This design was run with a modified .lib file in place of the original IHP SG13G2 PDK's. Gate delays, capacitances and power were changed (see the excerpt below), so these are not the results of the original IHP SG13G2. The PDK's .lef, .gds and wire RC files are unchanged.

### config.mk
export PLATFORM = ihp-sg13g2
export DESIGN_NAME = mesh_term_tx_flat
export DESIGN_NICKNAME = d
export VERILOG_FILES = /design/src/rtl/mesh_term_tx_if.sv /design/src/rtl/mesh_term_tx.sv /design/src/flat_wrapper.sv
export SDC_FILE = /design/constraint.sdc
export NUM_CORES = 1
export LEC_CHECK = 0
export ABC_AREA = 1
export BUFFER_PORTS_ARGS = -buffer_cell sg13g2_buf_2
export CAP_MARGIN = 40
export CORE_ASPECT_RATIO = 0.6
export CORE_MARGIN = 22
export CORE_UTILIZATION = 50
export DETAILED_ROUTE_END_ITERATION = 8
export LIB_FILES = /design/modified/sg13g2_stdcell_typ_1p20V_25C.lib
export PLACE_DENSITY = 0.72
export SLEW_MARGIN = 20
export SYNTH_ARGS = -nofsm -noshare
export SYNTH_HDL_FRONTEND = slang
export SYNTH_SLANG_ARGS = --single-unit
### constraint.sdc
create_clock -name clk -period 1.8 [get_ports clk]
set_input_delay 0.09 -clock clk [delete_from_list [all_inputs] [get_ports clk]]
set_output_delay 0.09 -clock clk [all_outputs]
set_load 0.01 [all_outputs]
### src/rtl/mesh_term_tx_if.sv
// Terminal-side write port and mesh-side pop port of mesh_term_tx, bundled as one interface.
interface mesh_term_tx_if #(
    parameter int unsigned pckg_sz    = 40,
    parameter int unsigned fifo_depth = 4
) ();
    localparam int unsigned pay_w = pckg_sz - 17;
    localparam int unsigned cnt_w = $clog2(fifo_depth + 1);

    // Terminal agent write side
    logic             wr_en;
    logic [3:0]       wr_row;
    logic [3:0]       wr_col;
    logic             wr_mode;
    logic             wr_bcast;
    logic [pay_w-1:0] wr_payload;
    logic             full;
    logic [cnt_w-1:0] count;
    logic [15:0]      drop_cnt;

    // Mesh external-port side
    logic               pndng_i_in;
    logic [pckg_sz-1:0] data_out_i_in;
    logic               popin;

    modport master (
        output wr_en, wr_row, wr_col, wr_mode, wr_bcast, wr_payload, popin,
        input  full, count, drop_cnt, pndng_i_in, data_out_i_in
    );

    modport slave (
        input  wr_en, wr_row, wr_col, wr_mode, wr_bcast, wr_payload, popin,
        output full, count, drop_cnt, pndng_i_in, data_out_i_in
    );
endinterface

### src/rtl/mesh_term_tx.sv
// Per-terminal mesh transmit queue: assembles packets and buffers them in a FWFT FIFO.
// Optional dropped-write counter enabled by defining MESH_TX_DROP_CNT_EN.
module mesh_term_tx #(
    parameter int unsigned pckg_sz    = 40,
    parameter int unsigned fifo_depth = 4,
    parameter logic [7:0]  bdcst      = 8'hFF,
    parameter int unsigned ROWS       = 2,
    parameter int unsigned COLUMS     = 2
) (
    input  logic           clk,
    input  logic           reset,
    mesh_term_tx_if.slave  tx
);
    localparam int unsigned pay_w = pckg_sz - 17;
    localparam int unsigned cnt_w = $clog2(fifo_depth + 1);
    localparam int unsigned ptr_w = $clog2(fifo_depth);

    if (pckg_sz < 24 || fifo_depth < 2 || ROWS < 1 || COLUMS < 1) begin : g_cfg_check
        $error("mesh_term_tx: unsupported parameter set");
    end

    typedef struct packed {
        logic [7:0]       next_jump;
        logic [3:0]       row;
        logic [3:0]       col;
        logic             mode;
        logic [pay_w-1:0] payload;
    } pkt_t;

    logic [pckg_sz-1:0] mem [fifo_depth];

    logic [ptr_w-1:0]   rd_ptr;
    logic [ptr_w-1:0]   wr_ptr;
    logic [cnt_w-1:0]   cnt;
    logic               full_q;
    logic               pndng_q;
    logic [pckg_sz-1:0] head_q;

    logic [ptr_w-1:0]   rd_ptr_nxt;
    logic [ptr_w-1:0]   wr_ptr_nxt;
    logic [cnt_w-1:0]   cnt_nxt;
    logic [pckg_sz-1:0] head_nxt;
    logic               pop_c;
    logic               push_c;
    pkt_t               pkt_c;

    function automatic logic [ptr_w-1:0] ptr_inc(input logic [ptr_w-1:0] p);
        return (p == ptr_w'(fifo_depth - 1)) ? '0 : p + ptr_w'(1);
    endfunction

    // Packet assembly from the write-side fields
    always_comb begin
        pkt_c.next_jump = tx.wr_bcast ? bdcst : 8'h00;
        pkt_c.row       = tx.wr_row;
        pkt_c.col       = tx.wr_col;
        pkt_c.mode      = tx.wr_mode;
        pkt_c.payload   = tx.wr_payload;
    end

    // A full FIFO still accepts a write when the head leaves in the same cycle
    assign pop_c  = tx.popin && pndng_q;
    assign push_c = tx.wr_en && (!full_q || pop_c);

    always_comb begin
        rd_ptr_nxt = rd_ptr;
        wr_ptr_nxt = wr_ptr;
        cnt_nxt    = cnt;
        head_nxt   = '0;

        if (pop_c)  rd_ptr_nxt = ptr_inc(rd_ptr);
        if (push_c) wr_ptr_nxt = ptr_inc(wr_ptr);

        case ({push_c, pop_c})
            2'b10:   cnt_nxt = cnt + cnt_w'(1);
            2'b01:   cnt_nxt = cnt - cnt_w'(1);
            default: cnt_nxt = cnt;
        endcase

        // Head register is loaded with whatever sits at the next read pointer,
        // taking the incoming packet when it lands exactly there.
        if (cnt_nxt != '0) begin
            if (push_c && (wr_ptr == rd_ptr_nxt)) head_nxt = pkt_c;
            else                                  head_nxt = mem[rd_ptr_nxt];
        end
    end

    always_ff @(posedge clk) begin
        if (reset) begin
            rd_ptr  <= '0;
            wr_ptr  <= '0;
            cnt     <= '0;
            full_q  <= 1'b0;
            pndng_q <= 1'b0;
            head_q  <= '0;
        end else begin
            rd_ptr  <= rd_ptr_nxt;
            wr_ptr  <= wr_ptr_nxt;
            cnt     <= cnt_nxt;
            full_q  <= (cnt_nxt == cnt_w'(fifo_depth));
            pndng_q <= (cnt_nxt != '0);
            head_q  <= head_nxt;
        end
    end

    // Storage is deliberately left uninitialised by reset
    always_ff @(posedge clk) begin
        if (!reset && push_c) mem[wr_ptr] <= pkt_c;
    end

`ifdef MESH_TX_DROP_CNT_EN
    logic        drop_c;
    logic [15:0] drop_q;

    assign drop_c = tx.wr_en && full_q && !pop_c;

    always_ff @(posedge clk) begin
        if (reset)                             drop_q <= 16'h0000;
        else if (drop_c && drop_q != 16'hFFFF) drop_q <= drop_q + 16'h0001;
    end

    assign tx.drop_cnt = drop_q;
`else
    assign tx.drop_cnt = 16'h0000;
`endif

    assign tx.full          = full_q;
    assign tx.count         = cnt;
    assign tx.pndng_i_in    = pndng_q;
    assign tx.data_out_i_in = head_q;
endmodule

### src/flat_wrapper.sv
// flat-port wrapper written by rule: the top's interface ports become plain ports
module mesh_term_tx_flat 
#(
    parameter int unsigned pckg_sz    = 40,
    parameter int unsigned fifo_depth = 4,
    parameter logic [7:0]  bdcst      = 8'hFF,
    parameter int unsigned ROWS       = 2,
    parameter int unsigned COLUMS     = 2
)
  (clk, reset, tx_wr_en, tx_wr_row, tx_wr_col, tx_wr_mode, tx_wr_bcast, tx_wr_payload, tx_popin, tx_full, tx_count, tx_drop_cnt, tx_pndng_i_in, tx_data_out_i_in);
  mesh_term_tx_if #(.pckg_sz(pckg_sz), .fifo_depth(fifo_depth)) tx_i ();
  input  logic clk;
  input  logic reset;
  input wire logic [$bits(tx_i.wr_en)-1:0] tx_wr_en;
  input wire logic [$bits(tx_i.wr_row)-1:0] tx_wr_row;
  input wire logic [$bits(tx_i.wr_col)-1:0] tx_wr_col;
  input wire logic [$bits(tx_i.wr_mode)-1:0] tx_wr_mode;
  input wire logic [$bits(tx_i.wr_bcast)-1:0] tx_wr_bcast;
  input wire logic [$bits(tx_i.wr_payload)-1:0] tx_wr_payload;
  input wire logic [$bits(tx_i.popin)-1:0] tx_popin;
  output wire logic [$bits(tx_i.full)-1:0] tx_full;
  output wire logic [$bits(tx_i.count)-1:0] tx_count;
  output wire logic [$bits(tx_i.drop_cnt)-1:0] tx_drop_cnt;
  output wire logic [$bits(tx_i.pndng_i_in)-1:0] tx_pndng_i_in;
  output wire logic [$bits(tx_i.data_out_i_in)-1:0] tx_data_out_i_in;
  assign tx_i.wr_en = tx_wr_en;
  assign tx_i.wr_row = tx_wr_row;
  assign tx_i.wr_col = tx_wr_col;
  assign tx_i.wr_mode = tx_wr_mode;
  assign tx_i.wr_bcast = tx_wr_bcast;
  assign tx_i.wr_payload = tx_wr_payload;
  assign tx_i.popin = tx_popin;
  assign tx_full = tx_i.full;
  assign tx_count = tx_i.count;
  assign tx_drop_cnt = tx_i.drop_cnt;
  assign tx_pndng_i_in = tx_i.pndng_i_in;
  assign tx_data_out_i_in = tx_i.data_out_i_in;
  mesh_term_tx #(.pckg_sz(pckg_sz), .fifo_depth(fifo_depth), .bdcst(bdcst), .ROWS(ROWS), .COLUMS(COLUMS)) u_core (.clk(clk), .reset(reset), .tx(tx_i));
endmodule
### ihp-sg13g2_excerpts/config.mk
# Some lines of ihp-sg13g2/config.mk
# A value set with ?= is a default, which the design's own settings replace.
export DONT_USE_CELLS += \
sg13g2_lgcp_1 \
sg13g2_sighold \
sg13g2_slgcp_1 \
sg13g2_dfrbp_2
export CORE_MARGIN ?= 17.5
export PLACE_DENSITY ?= 0.65
export MIN_ROUTING_LAYER    ?= Metal2
export MAX_ROUTING_LAYER    ?= Metal5
### ihp-sg13g2_excerpts/tech.lef
# Some lines of ihp-sg13g2/lef/sg13g2_tech.lef
LAYER Metal2
  TYPE ROUTING ;
  DIRECTION VERTICAL ;
  PITCH 0.48 ;
  WIDTH 0.20 ;
END Metal2
LAYER Metal3
  TYPE ROUTING ;
  DIRECTION HORIZONTAL ;
  PITCH 0.42 ;
  WIDTH 0.20 ;
END Metal3
LAYER Metal4
  TYPE ROUTING ;
  DIRECTION VERTICAL ;
  PITCH 0.48 ;
  WIDTH 0.20 ;
END Metal4
LAYER Metal5
  TYPE ROUTING ;
  DIRECTION HORIZONTAL ;
  PITCH 0.42 ;
  WIDTH 0.20 ;
END Metal5
# Some lines of ihp-sg13g2/lef/sg13g2_stdcell.lef
SITE CoreSite
  CLASS CORE ;
  SIZE 0.48 BY 3.78 ;
END CoreSite
### ihp-sg13g2_excerpts/setRC.tcl
# Some lines of ihp-sg13g2/setRC.tcl
# kohm/um and pF/um, for estimates until the routed wires are extracted.
set_layer_rc -layer Metal2 -resistance 2.53519E-03 -capacitance 1.69121E-04
set_layer_rc -layer Metal3 -resistance 1.54329E-03 -capacitance 1.82832E-04
set_layer_rc -layer Metal4 -resistance 6.31424E-04 -capacitance 1.66454E-04
set_layer_rc -layer Metal5 -resistance 6.84051E-04 -capacitance 8.57431E-05
set_wire_rc -signal -resistance 2.07259E-03 -capacitance 1.73072E-04
set_wire_rc -clock -resistance 2.48603E-03 -capacitance 1.44812E-04
### ihp-sg13g2_excerpts/modified/cells.lib
/* modified .lib (not the original values) */
/* Excerpt of the modified library that the flow read. It holds, for a selection of cell families,
   the type with the most total area after synthesis of run 1. It also covers part of the worst
   setup path after layout of run 1. Some of that path's arcs have their delay table, with only the
   index points near the path's slews and loads. Further tables are examples, with their first few
   index points only. Everything else is left out. */
/* /design/modified/sg13g2_stdcell_typ_1p20V_25C.lib (modified) */
library (sg13g2_stdcell_typ_1p20V_25C) {
  delay_model : table_lookup;
  capacitive_load_unit (1,pf);
  leakage_power_unit : "1pW";
  time_unit : "1ns";
  voltage_unit : "1V";
  nom_voltage : 1.2;
  power_lut_template (POWER_7x7ds1) {
    variable_1 : input_transition_time;
    variable_2 : total_output_net_capacitance;
  }
  lu_table_template (TIMING_DELAY_7x7ds1) {
    variable_1 : input_net_transition;
    variable_2 : total_output_net_capacitance;
  }
  power_lut_template (passive_POWER_7x1ds1) {
    variable_1 : input_transition_time;
  }
  cell (sg13g2_a21oi_1) {
    area : 9.072;
    cell_leakage_power : 140.807;
    pin (Y) {
      direction : "output";
      function : "!((A1*A2)+B1)";
      max_capacitance : 0.3;
      timing () {
        related_pin : "A1";
        timing_sense : negative_unate;
        timing_type : combinational;
        cell_rise (TIMING_DELAY_7x7ds1) {
          index_1 ("0.0186, 0.0966");
          index_2 ("0.001, 0.0234, 0.039");
          values ( \
            "0.0895985, 0.341323, 0.513286", \
            "0.138757, 0.403319, 0.576092" \
          );
        }
      }
      internal_power () {
        related_pin : "B1";
        rise_power (POWER_7x7ds1) {
          index_1 ("0.0186, 0.0966");
          index_2 ("0.001, 0.0234");
          values ( \
            "0.00132287, 0.00158681", \
            "0.0012878, 0.00144001" \
          );
        }
      }
    }
    pin (A1) {
      direction : "input";
      capacitance : 0.00226044;
    }
    pin (A2) {
      direction : "input";
      capacitance : 0.00228712;
    }
    pin (B1) {
      direction : "input";
      capacitance : 0.00215872;
    }
  }
  cell (sg13g2_buf_1) {
    area : 7.2576;
    cell_leakage_power : 127.968;
    pin (X) {
      direction : "output";
      function : "A";
      max_capacitance : 0.3;
    }
    pin (A) {
      direction : "input";
      capacitance : 0.00172018;
    }
  }
  cell (sg13g2_buf_2) {
    area : 9.072;
    pin (X) {
      direction : "output";
      function : "A";
      max_capacitance : 0.6;
      timing () {
        related_pin : "A";
        timing_sense : positive_unate;
        timing_type : combinational;
        cell_fall (TIMING_DELAY_7x7ds1) {
          index_1 ("0.174, 0.3294");
          index_2 ("0.001, 0.0468");
          values ( \
            "0.158748, 0.243538", \
            "0.202833, 0.293855" \
          );
        }
      }
    }
    pin (A) {
      direction : "input";
      capacitance : 0.00199064;
    }
  }
  cell (sg13g2_dfrbpq_1) {
    area : 48.9888;
    cell_leakage_power : 382.887;
    pin (Q) {
      direction : "output";
      function : "IQ";
      max_capacitance : 0.3;
    }
    pin (CLK) {
      direction : "input";
      capacitance : 0.0026312;
      internal_power () {
        rise_power (passive_POWER_7x1ds1) {
          index_1 ("0.0186, 0.0966");
          values ( \
            "0.00706995, 0.00682272" \
          );
        }
      }
    }
    pin (D) {
      direction : "input";
      capacitance : 0.00134864;
    }
    pin (RESET_B) {
      direction : "input";
      capacitance : 0.00483233;
    }
    ff (IQ,IQN) {
      clear : "RESET_B'";
      clocked_on : "CLK";
      next_state : "D";
    }
  }
  cell (sg13g2_dfrbpq_2) {
    area : 50.8032;
    pin (Q) {
      direction : "output";
      function : "IQ";
      max_capacitance : 0.6;
      timing () {
        related_pin : "CLK";
        timing_sense : non_unate;
        timing_type : rising_edge;
        cell_rise (TIMING_DELAY_7x7ds1) {
          index_1 ("0.0186, 0.0966");
          index_2 ("0.001, 0.0468");
          values ( \
            "0.262942, 0.375615", \
            "0.321894, 0.434552" \
          );
        }
      }
    }
    pin (CLK) {
      direction : "input";
      capacitance : 0.00264011;
    }
    pin (D) {
      direction : "input";
      capacitance : 0.00135212;
    }
    pin (RESET_B) {
      direction : "input";
      capacitance : 0.00487418;
    }
    ff (IQ,IQN) {
      clear : "RESET_B'";
      clocked_on : "CLK";
      next_state : "D";
    }
  }
  cell (sg13g2_inv_1) {
    area : 5.4432;
    cell_leakage_power : 60.4831;
    pin (Y) {
      direction : "output";
      function : "!(A)";
      max_capacitance : 0.3;
      timing () {
        related_pin : "A";
        timing_sense : negative_unate;
        timing_type : combinational;
        cell_rise (TIMING_DELAY_7x7ds1) {
          index_1 ("0.0186, 0.0966");
          index_2 ("0.001, 0.0234");
          values ( \
            "0.03496, 0.144325", \
            "0.0677168, 0.216544" \
          );
        }
      }
    }
    pin (A) {
      direction : "input";
      capacitance : 0.00206456;
    }
  }
  cell (sg13g2_nand2_1) {
    area : 7.2576;
    cell_leakage_power : 96.6823;
    pin (Y) {
      direction : "output";
      function : "!(A*B)";
      max_capacitance : 0.3;
    }
    pin (A) {
      direction : "input";
      capacitance : 0.00265506;
    }
    pin (B) {
      direction : "input";
      capacitance : 0.00273987;
    }
  }
  cell (sg13g2_nand2_2) {
    area : 10.8864;
    pin (Y) {
      direction : "output";
      function : "!(A*B)";
      max_capacitance : 0.6;
      timing () {
        related_pin : "A";
        timing_sense : negative_unate;
        timing_type : combinational;
        cell_fall (TIMING_DELAY_7x7ds1) {
          index_1 ("0.0186, 0.0966, 0.174, 0.3294");
          index_2 ("0.001, 0.0468, 0.078");
          values ( \
            "0.0519093, 0.240271, 0.364622", \
            "0.0910021, 0.317685, 0.443547", \
            "0.113059, 0.384926, 0.51851", \
            "0.142747, 0.49072, 0.64688" \
          );
        }
      }
    }
    pin (A) {
      direction : "input";
      capacitance : 0.00514429;
    }
    pin (B) {
      direction : "input";
      capacitance : 0.00525608;
    }
  }
  cell (sg13g2_nor2_1) {
    area : 7.2576;
    cell_leakage_power : 66.3388;
    pin (Y) {
      direction : "output";
      function : "!(A+B)";
      max_capacitance : 0.3;
      internal_power () {
        related_pin : "B";
        rise_power (POWER_7x7ds1) {
          index_1 ("0.0186, 0.0966, 0.174");
          index_2 ("0.001, 0.0234, 0.039");
          values ( \
            "0.00163174, 0.00193694, 0.00193878", \
            "0.00157081, 0.00175191, 0.00177786", \
            "0.00168337, 0.00173576, 0.00174966" \
          );
        }
      }
    }
    pin (A) {
      direction : "input";
      capacitance : 0.00212848;
    }
    pin (B) {
      direction : "input";
      capacitance : 0.00204334;
    }
  }
  cell (sg13g2_nor2_2) {
    area : 10.8864;
    pin (Y) {
      direction : "output";
      function : "!(A+B)";
      max_capacitance : 0.3;
      timing () {
        related_pin : "A";
        timing_sense : negative_unate;
        timing_type : combinational;
        cell_rise (TIMING_DELAY_7x7ds1) {
          index_1 ("0.0186, 0.0966, 0.174");
          index_2 ("0.0234, 0.039");
          values ( \
            "0.167801, 0.239465", \
            "0.216299, 0.289221", \
            "0.253953, 0.331129" \
          );
        }
      }
    }
    pin (A) {
      direction : "input";
      capacitance : 0.00406232;
    }
    pin (B) {
      direction : "input";
      capacitance : 0.00392302;
    }
  }
  cell (sg13g2_o21ai_1) {
    area : 9.072;
    cell_leakage_power : 193.759;
    pin (Y) {
      direction : "output";
      function : "!((A1+A2)*B1)";
      max_capacitance : 0.3;
      timing () {
        related_pin : "A1";
        timing_sense : negative_unate;
        timing_type : combinational;
        cell_rise (TIMING_DELAY_7x7ds1) {
          index_1 ("0.0186, 0.0966, 0.174");
          index_2 ("0.001, 0.0234");
          values ( \
            "0.0862255, 0.288479", \
            "0.122999, 0.330281", \
            "0.14691, 0.366057" \
          );
        }
      }
    }
    pin (A1) {
      direction : "input";
      capacitance : 0.00323669;
    }
    pin (A2) {
      direction : "input";
      capacitance : 0.00320698;
    }
    pin (B1) {
      direction : "input";
      capacitance : 0.00308124;
    }
  }
  cell (sg13g2_tiehi) {
    area : 7.2576;
    cell_leakage_power : 84.1958;
    pin (L_HI) {
      direction : "output";
      function : "1";
    }
  }
  cell (sg13g2_xnor2_1) {
    area : 14.5152;
    cell_leakage_power : 223.982;
    pin (Y) {
      direction : "output";
      function : "!(A^B)";
      max_capacitance : 0.3;
      timing () {
        related_pin : "B";
        timing_sense : non_unate;
        timing_type : combinational;
        cell_rise (TIMING_DELAY_7x7ds1) {
          index_1 ("0.0966, 0.174, 0.3294");
          index_2 ("0.001, 0.0234, 0.039");
          values ( \
            "0.0995796, 0.285414, 0.404628", \
            "0.123007, 0.330656, 0.451148", \
            "0.154715, 0.409857, 0.541472" \
          );
        }
      }
    }
    pin (A) {
      direction : "input";
      capacitance : 0.00500339;
    }
    pin (B) {
      direction : "input";
      capacitance : 0.0045286;
    }
  }
}
(results with the modified .lib)
Cells and area after synthesis of run 1, for the excerpt's cell types
{"cell": "dfrbpq_1", "n": 174, "total_area_um2": 8524.1}
{"cell": "nor2_1", "n": 342, "total_area_um2": 2482.1}
{"cell": "a21oi_1", "n": 100, "total_area_um2": 907.2}
{"cell": "buf_1", "n": 67, "total_area_um2": 486.3}
{"cell": "o21ai_1", "n": 36, "total_area_um2": 326.6}
{"cell": "nand2_1", "n": 37, "total_area_um2": 268.5}
{"cell": "inv_1", "n": 45, "total_area_um2": 244.9}
{"cell": "buf_2", "n": 20, "total_area_um2": 181.4}
{"cell": "xnor2_1", "n": 9, "total_area_um2": 130.6}
{"cell": "nand2_2", "n": 2, "total_area_um2": 21.8}
{"cell": "nor2_2", "n": 1, "total_area_um2": 10.9}
{"cell": "tiehi", "n": 1, "total_area_um2": 7.3}
{"cell": "other types (8)", "n": 148, "total_area_um2": 1408.0}
{"cell": "total", "n": 982, "total_area_um2": 14999.6}

Cell delays on the worst setup path of the routed design of run 1
Loads are pin plus wire capacitance. Wire resistance can move a delay away from a plain table lookup.
{"block": "layout_launch", "path_kind": "register -> register", "launch_clock_arrival_ns": 0.4557}
{"cell": "dfrbpq_2", "pins": "CLK to Q", "edge_in_out": "rise to rise", "wire_delay_in_ns": 0.0000, "input_slew_ns": 0.0381, "fanout": 2, "load_pF": 0.0096, "arc_delay_ns": 0.2988, "out_arrival_ns": 0.7545}
{"cell": "nand2_2", "pins": "A to Y", "edge_in_out": "rise to fall", "wire_delay_in_ns": 0.0001, "input_slew_ns": 0.0534, "fanout": 5, "load_pF": 0.0192, "arc_delay_ns": 0.1510, "out_arrival_ns": 0.9056}
{"cell": "xnor2_1", "pins": "B to Y", "edge_in_out": "fall to rise", "wire_delay_in_ns": 0.0001, "input_slew_ns": 0.1336, "fanout": 3, "load_pF": 0.0175, "arc_delay_ns": 0.2555, "out_arrival_ns": 1.1613}
{"cell": "xnor2_1", "pins": "B to Y", "edge_in_out": "rise to rise", "wire_delay_in_ns": 0.0003, "input_slew_ns": 0.2363, "fanout": 1, "load_pF": 0.0117, "arc_delay_ns": 0.2438, "out_arrival_ns": 1.4054}
{"cell": "nand2_2", "pins": "A to Y", "edge_in_out": "rise to fall", "wire_delay_in_ns": 0.0002, "input_slew_ns": 0.1998, "fanout": 3, "load_pF": 0.0193, "arc_delay_ns": 0.2314, "out_arrival_ns": 1.6370}
{"cell": "buf_2", "pins": "A to X", "edge_in_out": "fall to fall", "wire_delay_in_ns": 0.0004, "input_slew_ns": 0.1786, "fanout": 2, "load_pF": 0.0104, "arc_delay_ns": 0.1775, "out_arrival_ns": 1.8149}
{"cell": "nor2_2", "pins": "A to Y", "edge_in_out": "fall to rise", "wire_delay_in_ns": 0.0001, "input_slew_ns": 0.0449, "fanout": 3, "load_pF": 0.0277, "arc_delay_ns": 0.2040, "out_arrival_ns": 2.0190}
{"cell": "buf_8", "pins": "A to X", "edge_in_out": "rise to rise", "wire_delay_in_ns": 0.0003, "input_slew_ns": 0.2280, "fanout": 4, "load_pF": 0.0335, "arc_delay_ns": 0.1886, "out_arrival_ns": 2.2079}
{"cell": "buf_16", "pins": "A to X", "edge_in_out": "rise to rise", "wire_delay_in_ns": 0.0009, "input_slew_ns": 0.0505, "fanout": 6, "load_pF": 0.0485, "arc_delay_ns": 0.1057, "out_arrival_ns": 2.3144}
{"cell": "nor2_2", "pins": "B to Y", "edge_in_out": "rise to fall", "wire_delay_in_ns": 0.0008, "input_slew_ns": 0.0351, "fanout": 1, "load_pF": 0.0044, "arc_delay_ns": 0.0453, "out_arrival_ns": 2.3604}
{"cell": "nor2_2", "pins": "B to Y", "edge_in_out": "fall to rise", "wire_delay_in_ns": 0.0000, "input_slew_ns": 0.0612, "fanout": 1, "load_pF": 0.0118, "arc_delay_ns": 0.1243, "out_arrival_ns": 2.4848}
{"cell": "nor3_2", "pins": "C to Y", "edge_in_out": "rise to fall", "wire_delay_in_ns": 0.0002, "input_slew_ns": 0.1124, "fanout": 1, "load_pF": 0.0087, "arc_delay_ns": 0.0941, "out_arrival_ns": 2.5791}
{"block": "layout_path_end", "arrival_ns": 2.5792, "t_required_ns": 2.0263, "slack_ns": -0.5529}

(results with the modified .lib)
==> results of run 1 <==
critical path, delay by kind of cell (launching register included):
family	cells	cell delay (ns)
buffers and inverters	3	0.48
xor gates and xnor gates	2	0.50
DFF	1	0.30
and+or+nand+nor	6	0.84
report_power, final:
part           internal (uW)  total, uW  switching [uW]
logic                   1290       3180            1890
clock network           1660       2910            1250
registers               4410       4870             461
total                   7360      11000            3600
per-layer routing:
| metal | vias to the layer above | GRT usage | share of wire | routed length [microns] |
|---|---|---|---|---|
| Metal1 | 3990 | - | - | - |
| Metal2 | 3734 | 0.287 | 0.54 | 21500 |
| Metal3 | 335 | 0.152 | 0.39 | 15600 |
| Metal4 | 2 | 0.00570 | 0.061 | 2420 |
| Metal5 | - | 0 | 0.00063 | 25 |
worst paths after layout:
kind | endpoint | depth (start not counted) | startpoint | slack [ns]
hold reg to reg | u_core.mem[1][25]$_DFFE_PP_ | 2 | u_core.mem[1][25]$_DFFE_PP_ | 0.48
hold / removal | u_core.mem[1][3]$_DFFE_PP_ | 3 | tx_wr_payload[3] | 0.06
setup reg to reg | u_core.tx.data_out_i_in[31]$_SDFF_PP0_ | 11 | u_core.tx.pndng_i_in$_SDFF_PP0_ | -0.55
setup / recovery | u_core.tx.data_out_i_in[31]$_SDFF_PP0_ | 11 | u_core.tx.pndng_i_in$_SDFF_PP0_ | -0.55
layout make-up:
cell class / count / area (sq um) / share of cell area
Sequential cell: 174 / 8530 / 0.356
Multi-Input combinational cell: 669 / 7130 / 0.298
Timing Repair Buffer: 286 / 4960 / 0.207
Clock buffer: 63 / 1710 / 0.0713
Tie cell: 190 / 1380 / 0.0576
Inverter: 45 / 256 / 0.0107
logic make-up (layout without fill, tap and decap cells):
logic type / after synthesis / after routing / synth area share
simple gates: 523 / 523 / 0.271
other cells: 2 / 190 / 0.000968
xor+xnor: 10 / 10 / 0.00968
flops: 174 / 174 / 0.568
buf+inv: 137 / 394 / 0.0675
compound gates: 136 / 136 / 0.0823
sequential cells by signal (all words and copies together) (netlist names):
signal / count
u_core.tx.full: 1
u_core.mem: 132
u_core.tx.data_out_i_in: 33
u_core.rd_ptr: 2
u_core.wr_ptr: 2
u_core.tx.pndng_i_in: 1
u_core.tx.count: 3
cells in the final DEF (no fill, tap or decap), drive strengths merged:
cell type,instances
xor2,1
tiehi,174
dlygate4sd3,1
tielo,16
nor2,343
o21ai,36
nand2,39
a21oi,100
nor2b,2
buf,348
xnor2,9
nand3,1
inv,45
dfrbpq,174
nor3,138
metrics by stage:
stage                     setup WS (ns)  utilization  TNS (ns)  area, sq um
after floorplan                  -0.102            -     -3.16        16600
after global placement           -0.399        0.600    -36.67        17700
after detailed placement         -0.503        0.600    -48.53        17700
after CTS                        -0.353        0.799    -33.96        23600
after global routing             -0.688        0.811    -78.55        24000
final                            -0.553        0.811    -58.22        24000
repair_timing:
action,4_1_cts,5_1_grt
setup buffers,49,7
pin swaps,42,44
endpoints found under the hold margin,4,0
resized for setup,511,70
setup endpoints to repair,165,170
hold buffers,1,0
==> results_dict.tcl, run 1 <==
set metrics [dict create \
    synth_top_area_frac 0.568 \
    post-dp-hpwl_microns 22500 \
    ant_nets 0 \
    syn_inst 982 \
    end_kind "flip-flop" \
    tritoncts "built" \
    cts-root-buf "buf_8" \
    start_kind "flip-flop" \
    antenna_found_initial 0 \
    status "finished with violations" \
    synth.distinct_cells 20 \
    maxCapViolations 0 \
    clk-insertion-delay-late_ns 0.46 \
    syn_area_per_cell_sq_um 15.3 \
    finalCriticalPeriod_ns 2.35 \
    wl_microns 39500 \
    placed_cells 1319 \
    worst_slack_ns -0.553 \
    ys.flop_type "dfrbpq_1" \
    start_util 0.508 \
    firstDrtPassIters 4 \
    vias_per_cell 5.65 \
    power_uw 11000 \
    ios 98 \
    drc 0 \
    rsz0062_at_grt "yes" \
    cpMostUsedCell "nor2_2" \
    fin_nets 1452 \
    gp_congestion 0.519 \
    die_h_microns 178 \
    grt_max_degree 17 \
    whs_ns 0.0562 \
    critPathSlowestCell "dfrbpq_2" \
    worstSetupPathType "flip-flop to flip-flop" \
    powerDensity_mw_per_mm2 458 \
    io_buffers 81 \
    yosysMostFrequentCell "nor2_1" \
    num_rows 35 \
    drv_fanout 1 \
    critPathArrivalTime_ns 2.58 \
    cts_buffers 49 \
    syn_area_sq_mm 0.0150 \
    synth_area_leaders "dfrbpq_1, nor2_1, nor3_1" \
    peakVddDrop_v 0.00630 \
    hp-class "primary input to flip-flop" \
    critical_path.max_fanout 6 \
    finalSetupViolCount 170 \
    crit_path_cell_trace "nand2_2 -> xnor2_1 -> xnor2_1 -> nand2_2 -> buf_2 -> nor2_2 -> buf_8 -> buf_16 -> nor2_2 -> nor2_2 -> nor3_2" \
    fin_cells 1427 \
    required_ns 2.03 \
    fill_cells 976 \
    synth_largest_area_cell "dfrbpq_1" \
    grt_pass1_vias 8165 \
    seq_area_frac_synth 0.568 \
    relSlewSlack 0.857 \
    core_sq_mm 0.0295 \
    drive_gt1_frac 0.455 \
    overflow 0 \
    wl_per_cell_microns 27.7 \
    tightestPinTransition_ns 0.358 \
    design.die.area_sq_mm 0.0477 \
    htreeDepth 5 \
    drt_iter0_drc 438 \
    max_freq_mhz 425 \
    antenna_cells 0 \
    yosys_register_bits 174 \
    clock_sinks 174 \
    hold_viol 0 \
    fp.dieW_microns 268 \
    track_usage 0.107 \
    nWellTaps 0 \
    synth_top_cells_by_count "nor2_1, dfrbpq_1, nor3_1, a21oi_1, buf_1" \
    grt_pass1_wl_microns 58700 \
    clkSlewWorstSetupHoldPaths_ns 0.04 \
    clockBufferDepth 3 \
    ys_warn_count 1 \
    max_stage_delay_ns 0.30 \
    p_leak_uw 0.747 \
    fin_crit_sh 1.31 \
    clock_skew_ns 0.0105 \
    area_delta_synth_final_pct 59.7 \
    drv_slew 0 \
    via_count 8061 \
    violations "fanout limit, setup timing" \
]
Power figures use the tool's default switching activity.
==> run 2: changes to the inputs <==
--- a/config.mk
+++ b/config.mk
@@ -13,7 +13,7 @@
 export CORE_UTILIZATION = 50
 export DETAILED_ROUTE_END_ITERATION = 8
 export LIB_FILES = /design/modified/sg13g2_stdcell_typ_1p20V_25C.lib
-export PLACE_DENSITY = 0.72
+export PLACE_DENSITY = 0.79
 export SLEW_MARGIN = 20
 export SYNTH_ARGS = -nofsm -noshare
 export SYNTH_HDL_FRONTEND = slang
(results with the modified .lib)
==> results_dict.tcl, run 2 (synthesis results as in run 1) <==
set metrics [dict create \
    reg2regPathDepth 12 \
    relSlewSlack 0.860 \
    cts-root-buf "buf_8" \
    drv_slew 0 \
    wl_metal3_microns 18000 \
    finalSetupViolCount 170 \
    design.die.area_sq_mm 0.0477 \
    largest_reg_flops 132 \
    crit_path_cell_trace "nand2_2 -> buf_1 -> inv_2 -> o21ai_1 -> buf_1 -> nor2_2 -> nand2_2 -> buf_8 -> buf_2 -> nor3_1 -> nor2_2 -> nor3_2" \
    antenna_found_initial 0 \
    maxCapViolations 0 \
    vias_per_cell 6.24 \
    layout_commonest_cell "nor2_1" \
    grt_pass1_wl_microns 62100 \
    drive_gt1_frac 0.454 \
    p_leak_uw 0.729 \
    wl_metal2_microns 25300 \
    firstDrtPassIters 5 \
    worst_hold_path.endpoint "u_core.mem[1][9]$_DFFE_PP_" \
    wl_metal4_microns 5050 \
    clock_sinks 174 \
    holdPathStages 3 \
    critical_path.max_fanout 8 \
    antenna_cells 0 \
    fp.dieW_microns 268 \
    clk-insertion-delay-late_ns 0.47 \
    start_util 0.508 \
    ios 98 \
    overflow 0 \
    end_kind "flip-flop" \
    fin_nets 1470 \
    hp-class "primary input to flip-flop" \
    wl_microns 48300 \
    worst_slack_ns -0.814 \
    tightestPinTransition_ns 0.350 \
    rsz0062_at_grt "yes" \
    final_area_sq_mm 0.0246 \
    status "finished with violations" \
    grt_pass1_vias 8362 \
    fill_cells 859 \
    fin_crit_sh 1.45 \
    powerDensity_mw_per_mm2 459 \
    ant_nets 0 \
    cts_buffers 49 \
    fin_tns_setup_ns -98.91 \
    top_register "u_core.mem" \
    r2r-end "u_core.tx.data_out_i_in[8]$_SDFF_PP0_" \
    clkSlewWorstSetupHoldPaths_ns 0.04 \
    regToRegStartpoint "u_core.tx.pndng_i_in$_SDFF_PP0_" \
    power_uw 11300 \
    drt_iter0_drc 819 \
    max_freq_mhz 383 \
    dpl_cell_area_sq_mm 0.0177 \
    track_usage 0.113 \
    critPathSlowestCell "dfrbpq_2" \
    via_count 9012 \
    hold_path_startpoint "tx_wr_payload[9]" \
    multiInputGateArea_sq_mm 0.00715 \
    htreeDepth 5 \
    peakVddDrop_v 0.00641 \
    nWellTaps 0 \
    r2r_slack_ns -0.81 \
    gp_congestion 0.517 \
    whs_ns 0.0546 \
    clockBufferDepth 3 \
    drv_fanout 1 \
    required_ns 2.02 \
    max_stage_delay_ns 0.30 \
    wl_per_cell_microns 33.4 \
    area_delta_synth_final_pct 64.1 \
    post-place-ws_ns -0.586 \
    io_buffers 81 \
    clock_skew_ns 0.0161 \
    drc 0 \
    seq_area_sq_mm 0.00853 \
    critPathArrivalTime_ns 2.83 \
    num_rows 35 \
    tritoncts "built" \
    layout_common_cells "nor2_1, tiehi, dfrbpq_1, nor2_2, buf_2" \
    post-dp-hpwl_microns 23100 \
    violations "fanout limit, setup timing" \
    finalCriticalPeriod_ns 2.61 \
    core_sq_mm 0.0295 \
    worstSetupPathType "flip-flop to flip-flop" \
    grt_max_degree 17 \
    hold_viol 0 \
    start_kind "flip-flop" \
    die_h_microns 178 \
]
==> run 2: cell type report <==
cell class | instances | share of cell area
Tie cell | 190 | 0.0560
Multi-Input combinational cell | 669 | 0.291
Sequential cell | 174 | 0.346
Inverter | 45 | 0.0105
Timing Repair Buffer | 304 | 0.227
Clock buffer | 63 | 0.0694
==> run 2: timing repair <==
action                                  in CTS  in global routing
endpoints found under the setup margin     167                171
endpoints found under the hold margin        2                  0
gates resized for setup                    444                184
hold buffers                                 1                  0
setup buffers                               64                 28
pin swaps                                   25                 43
==> run 2: routing by layer <==
| layer | vias up | share of wire | track usage |
|---|---|---|---|
| Metal1 | 4027 | - | - |
| Metal2 | 4310 | 0.52 | 0.308 |
| Metal3 | 671 | 0.37 | 0.158 |
| Metal4 | 4 | 0.10 | 0.00757 |
| Metal5 | - | 0.00043 | 0 |
==> run 2: power by group <==
| group | switching [uW] | internal [uW] |
|---|---|---|
| Combinational | 2120 | 1340 |
| Sequential | 508 | 4410 |
| Clock | 1260 | 1660 |
==> run 2: through the flow <==
step           std cells  utilization
2_1_floorplan       1170            -
3_3_place_gp        1312        0.598
3_5_place_dp        1312        0.598
4_1_cts             1436        0.784
5_1_grt             1445        0.834
6_report            1445        0.834
==> run 2: how the worst max path moves through the flow <==
stage | slack (ns) | to | cells past startpoint | from
floorplan | -0.10 | u_core.tx.data_out_i_in[0]$_SDFF_PP0_ | 12 | u_core.tx.pndng_i_in$_SDFF_PP0_
global placement | -0.47 | u_core.tx.data_out_i_in[0]$_SDFF_PP0_ | 10 | u_core.tx.pndng_i_in$_SDFF_PP0_
detailed placement | -0.59 | u_core.tx.data_out_i_in[27]$_SDFF_PP0_ | 10 | u_core.tx.pndng_i_in$_SDFF_PP0_
CTS | -0.37 | u_core.tx.data_out_i_in[4]$_SDFF_PP0_ | 10 | u_core.tx.pndng_i_in$_SDFF_PP0_
global route | -0.94 | u_core.tx.data_out_i_in[8]$_SDFF_PP0_ | 12 | u_core.tx.pndng_i_in$_SDFF_PP0_
finish | -0.81 | u_core.tx.data_out_i_in[8]$_SDFF_PP0_ | 12 | u_core.tx.pndng_i_in$_SDFF_PP0_
==> run 2: critical path, delay by kind of cell, from the launching register on <==
kind / cells / cell delay, ns
buffers and inverters: 5 / 0.75
AOI/OAI and AO/OA: 1 / 0.14
DFF: 1 / 0.30
and+or+nand+nor: 6 / 1.18
==> run 3: changes to the inputs <==
==> constraint.sdc (replaced) <==
create_clock -name clk -period 1.8 [get_ports clk]
set_input_delay 0.36 -clock clk [delete_from_list [all_inputs] [get_ports clk]]
set_output_delay 0.36 -clock clk [all_outputs]
set_load 0.01 [all_outputs]
(results with the modified .lib)
==> results_dict.tcl, run 3 (synthesis results as in run 1) <==
set metrics [dict create \
    status "finished with violations" \
    violations "fanout limit, setup timing" \
    grt_pass1_vias 7917 \
    track_usage 0.0976 \
    antenna_cells 0 \
    clock_sinks 174 \
    finalSetupViolCount 170 \
    drive_gt1_frac 0.446 \
    gp_congestion 0.518 \
    vias_per_cell 5.94 \
    via_count 8602 \
    area_delta_synth_final_pct 60.7 \
    powerDensity_mw_per_mm2 456 \
    p_leak_uw 0.739 \
    layout_commonest_cell "nor2_1" \
    max_freq_mhz 398 \
    layout_common_cells "nor2_1, tiehi, dfrbpq_1, nor2_2, buf_2" \
    end_kind "flip-flop" \
    fin_nets 1472 \
    top_register "u_core.mem" \
    drc 0 \
    clockBufferDepth 3 \
    critical_path.max_fanout 7 \
    whs_ns 0.311 \
    io_buffers 81 \
    num_rows 35 \
    rsz0062_at_grt "yes" \
    cts-root-buf "buf_8" \
    fin_crit_sh 1.40 \
    htreeDepth 5 \
    cpMostUsedCell "nor2_2" \
    finalCriticalPeriod_ns 2.51 \
    antenna_found_initial 0 \
    start_util 0.508 \
    wl_microns 43400 \
    fp.dieW_microns 268 \
    crit_path_cell_trace "nand2_2 -> buf_1 -> nor2_2 -> xnor2_1 -> xnor2_1 -> nor2_2 -> buf_8 -> buf_16 -> nor2_2 -> nor2_2 -> nor3_2" \
    nWellTaps 0 \
    grt_max_degree 17 \
    peakVddDrop_v 0.00804 \
    firstDrtPassIters 4 \
    post-place-ws_ns -0.723 \
    die_h_microns 178 \
    design.die.area_sq_mm 0.0477 \
    drv_fanout 1 \
    core_sq_mm 0.0295 \
    worst_slack_ns -0.711 \
    ant_nets 0 \
    required_ns 2.02 \
    cts_hold_buf 0 \
    hold_viol 0 \
    drv_slew 0 \
    cts_buffers 49 \
    drt_iter0_drc 599 \
    critPathArrivalTime_ns 2.73 \
    post-dp-hpwl_microns 24300 \
    relSlewSlack 0.859 \
    clock_skew_ns 0.0102 \
    clk-insertion-delay-late_ns 0.47 \
    clkSlewWorstSetupHoldPaths_ns 0.04 \
    critPathSlowestCell "xnor2_1" \
    start_kind "flip-flop" \
    power_uw 11000 \
    tightestPinTransition_ns 0.354 \
    hp-class "primary input to flip-flop" \
    max_stage_delay_ns 0.39 \
    overflow 0 \
    maxCapViolations 0 \
    tritoncts "built" \
    grt_pass1_wl_microns 54400 \
    wl_per_cell_microns 30.0 \
    worstSetupPathType "flip-flop to flip-flop" \
    largest_reg_flops 132 \
    ios 98 \
]
## run 3: critical path: cells and delay by family, from the launching register on
family | cells | cell delay, ns
AND/OR/NAND/NOR | 6 | 0.87
XOR/XNOR | 2 | 0.64
flip-flops | 1 | 0.30
buffers and inverters | 3 | 0.44
## run 3: path summary, 6_finish.rpt
check,depth (start not counted),slack (ns),startpoint,to
setup reg to reg,11,-0.71,u_core.tx.pndng_i_in$_SDFF_PP0_,u_core.tx.data_out_i_in[38]$_SDFF_PP0_
hold / removal,3,0.31,tx_wr_payload[11],u_core.mem[1][11]$_DFFE_PP_
hold reg to reg,2,0.48,u_core.mem[1][29]$_DFFE_PP_,u_core.mem[1][29]$_DFFE_PP_
setup / recovery,11,-0.71,u_core.tx.pndng_i_in$_SDFF_PP0_,u_core.tx.data_out_i_in[38]$_SDFF_PP0_
## run 3: repair_timing
item	in CTS	in global routing
setup endpoints to repair	167	170
setup buffers	30	37
pin swaps	25	42
resized for setup	208	389
gates cloned	0	0
## run 3: through the flow
stage	cell area, sq um	TNS, ns	std cells	utilization
2_1_floorplan	16600	-4.32	1170	-
3_3_place_gp	17800	-62.58	1327	0.602
3_5_place_dp	17800	-80.61	1328	0.602
4_1_cts	21000	-35.45	1421	0.711
5_1_grt	24100	-106.90	1447	0.816
6_report	24100	-83.25	1447	0.816
## run 3: where the power goes
part           internal [uW]  total [uW]  switching (uW)
Sequential              4410        4900             492
Clock                   1660        2880            1220
Combinational           1240        3200            1960
Total                   7310       11000            3670
## run 3: area by class of cell
type	instances	area [sq um]
sequential	174	8530
timing repair buffer	306	5050
inverter	45	258
fill	947	5430
tie	190	1380
multi-input combinational	669	7180
clock buffer	63	1710
## run 3: routing by layer
| metal | wire (microns) | GRT usage | vias up |
|---|---|---|---|
| Metal1 | - | - | 4030 |
| Metal2 | 23300 | 0.254 | 4077 |
| Metal3 | 16700 | 0.146 | 491 |
| Metal4 | 3460 | 0.00505 | 4 |
| Metal5 | 15 | 0 | - |
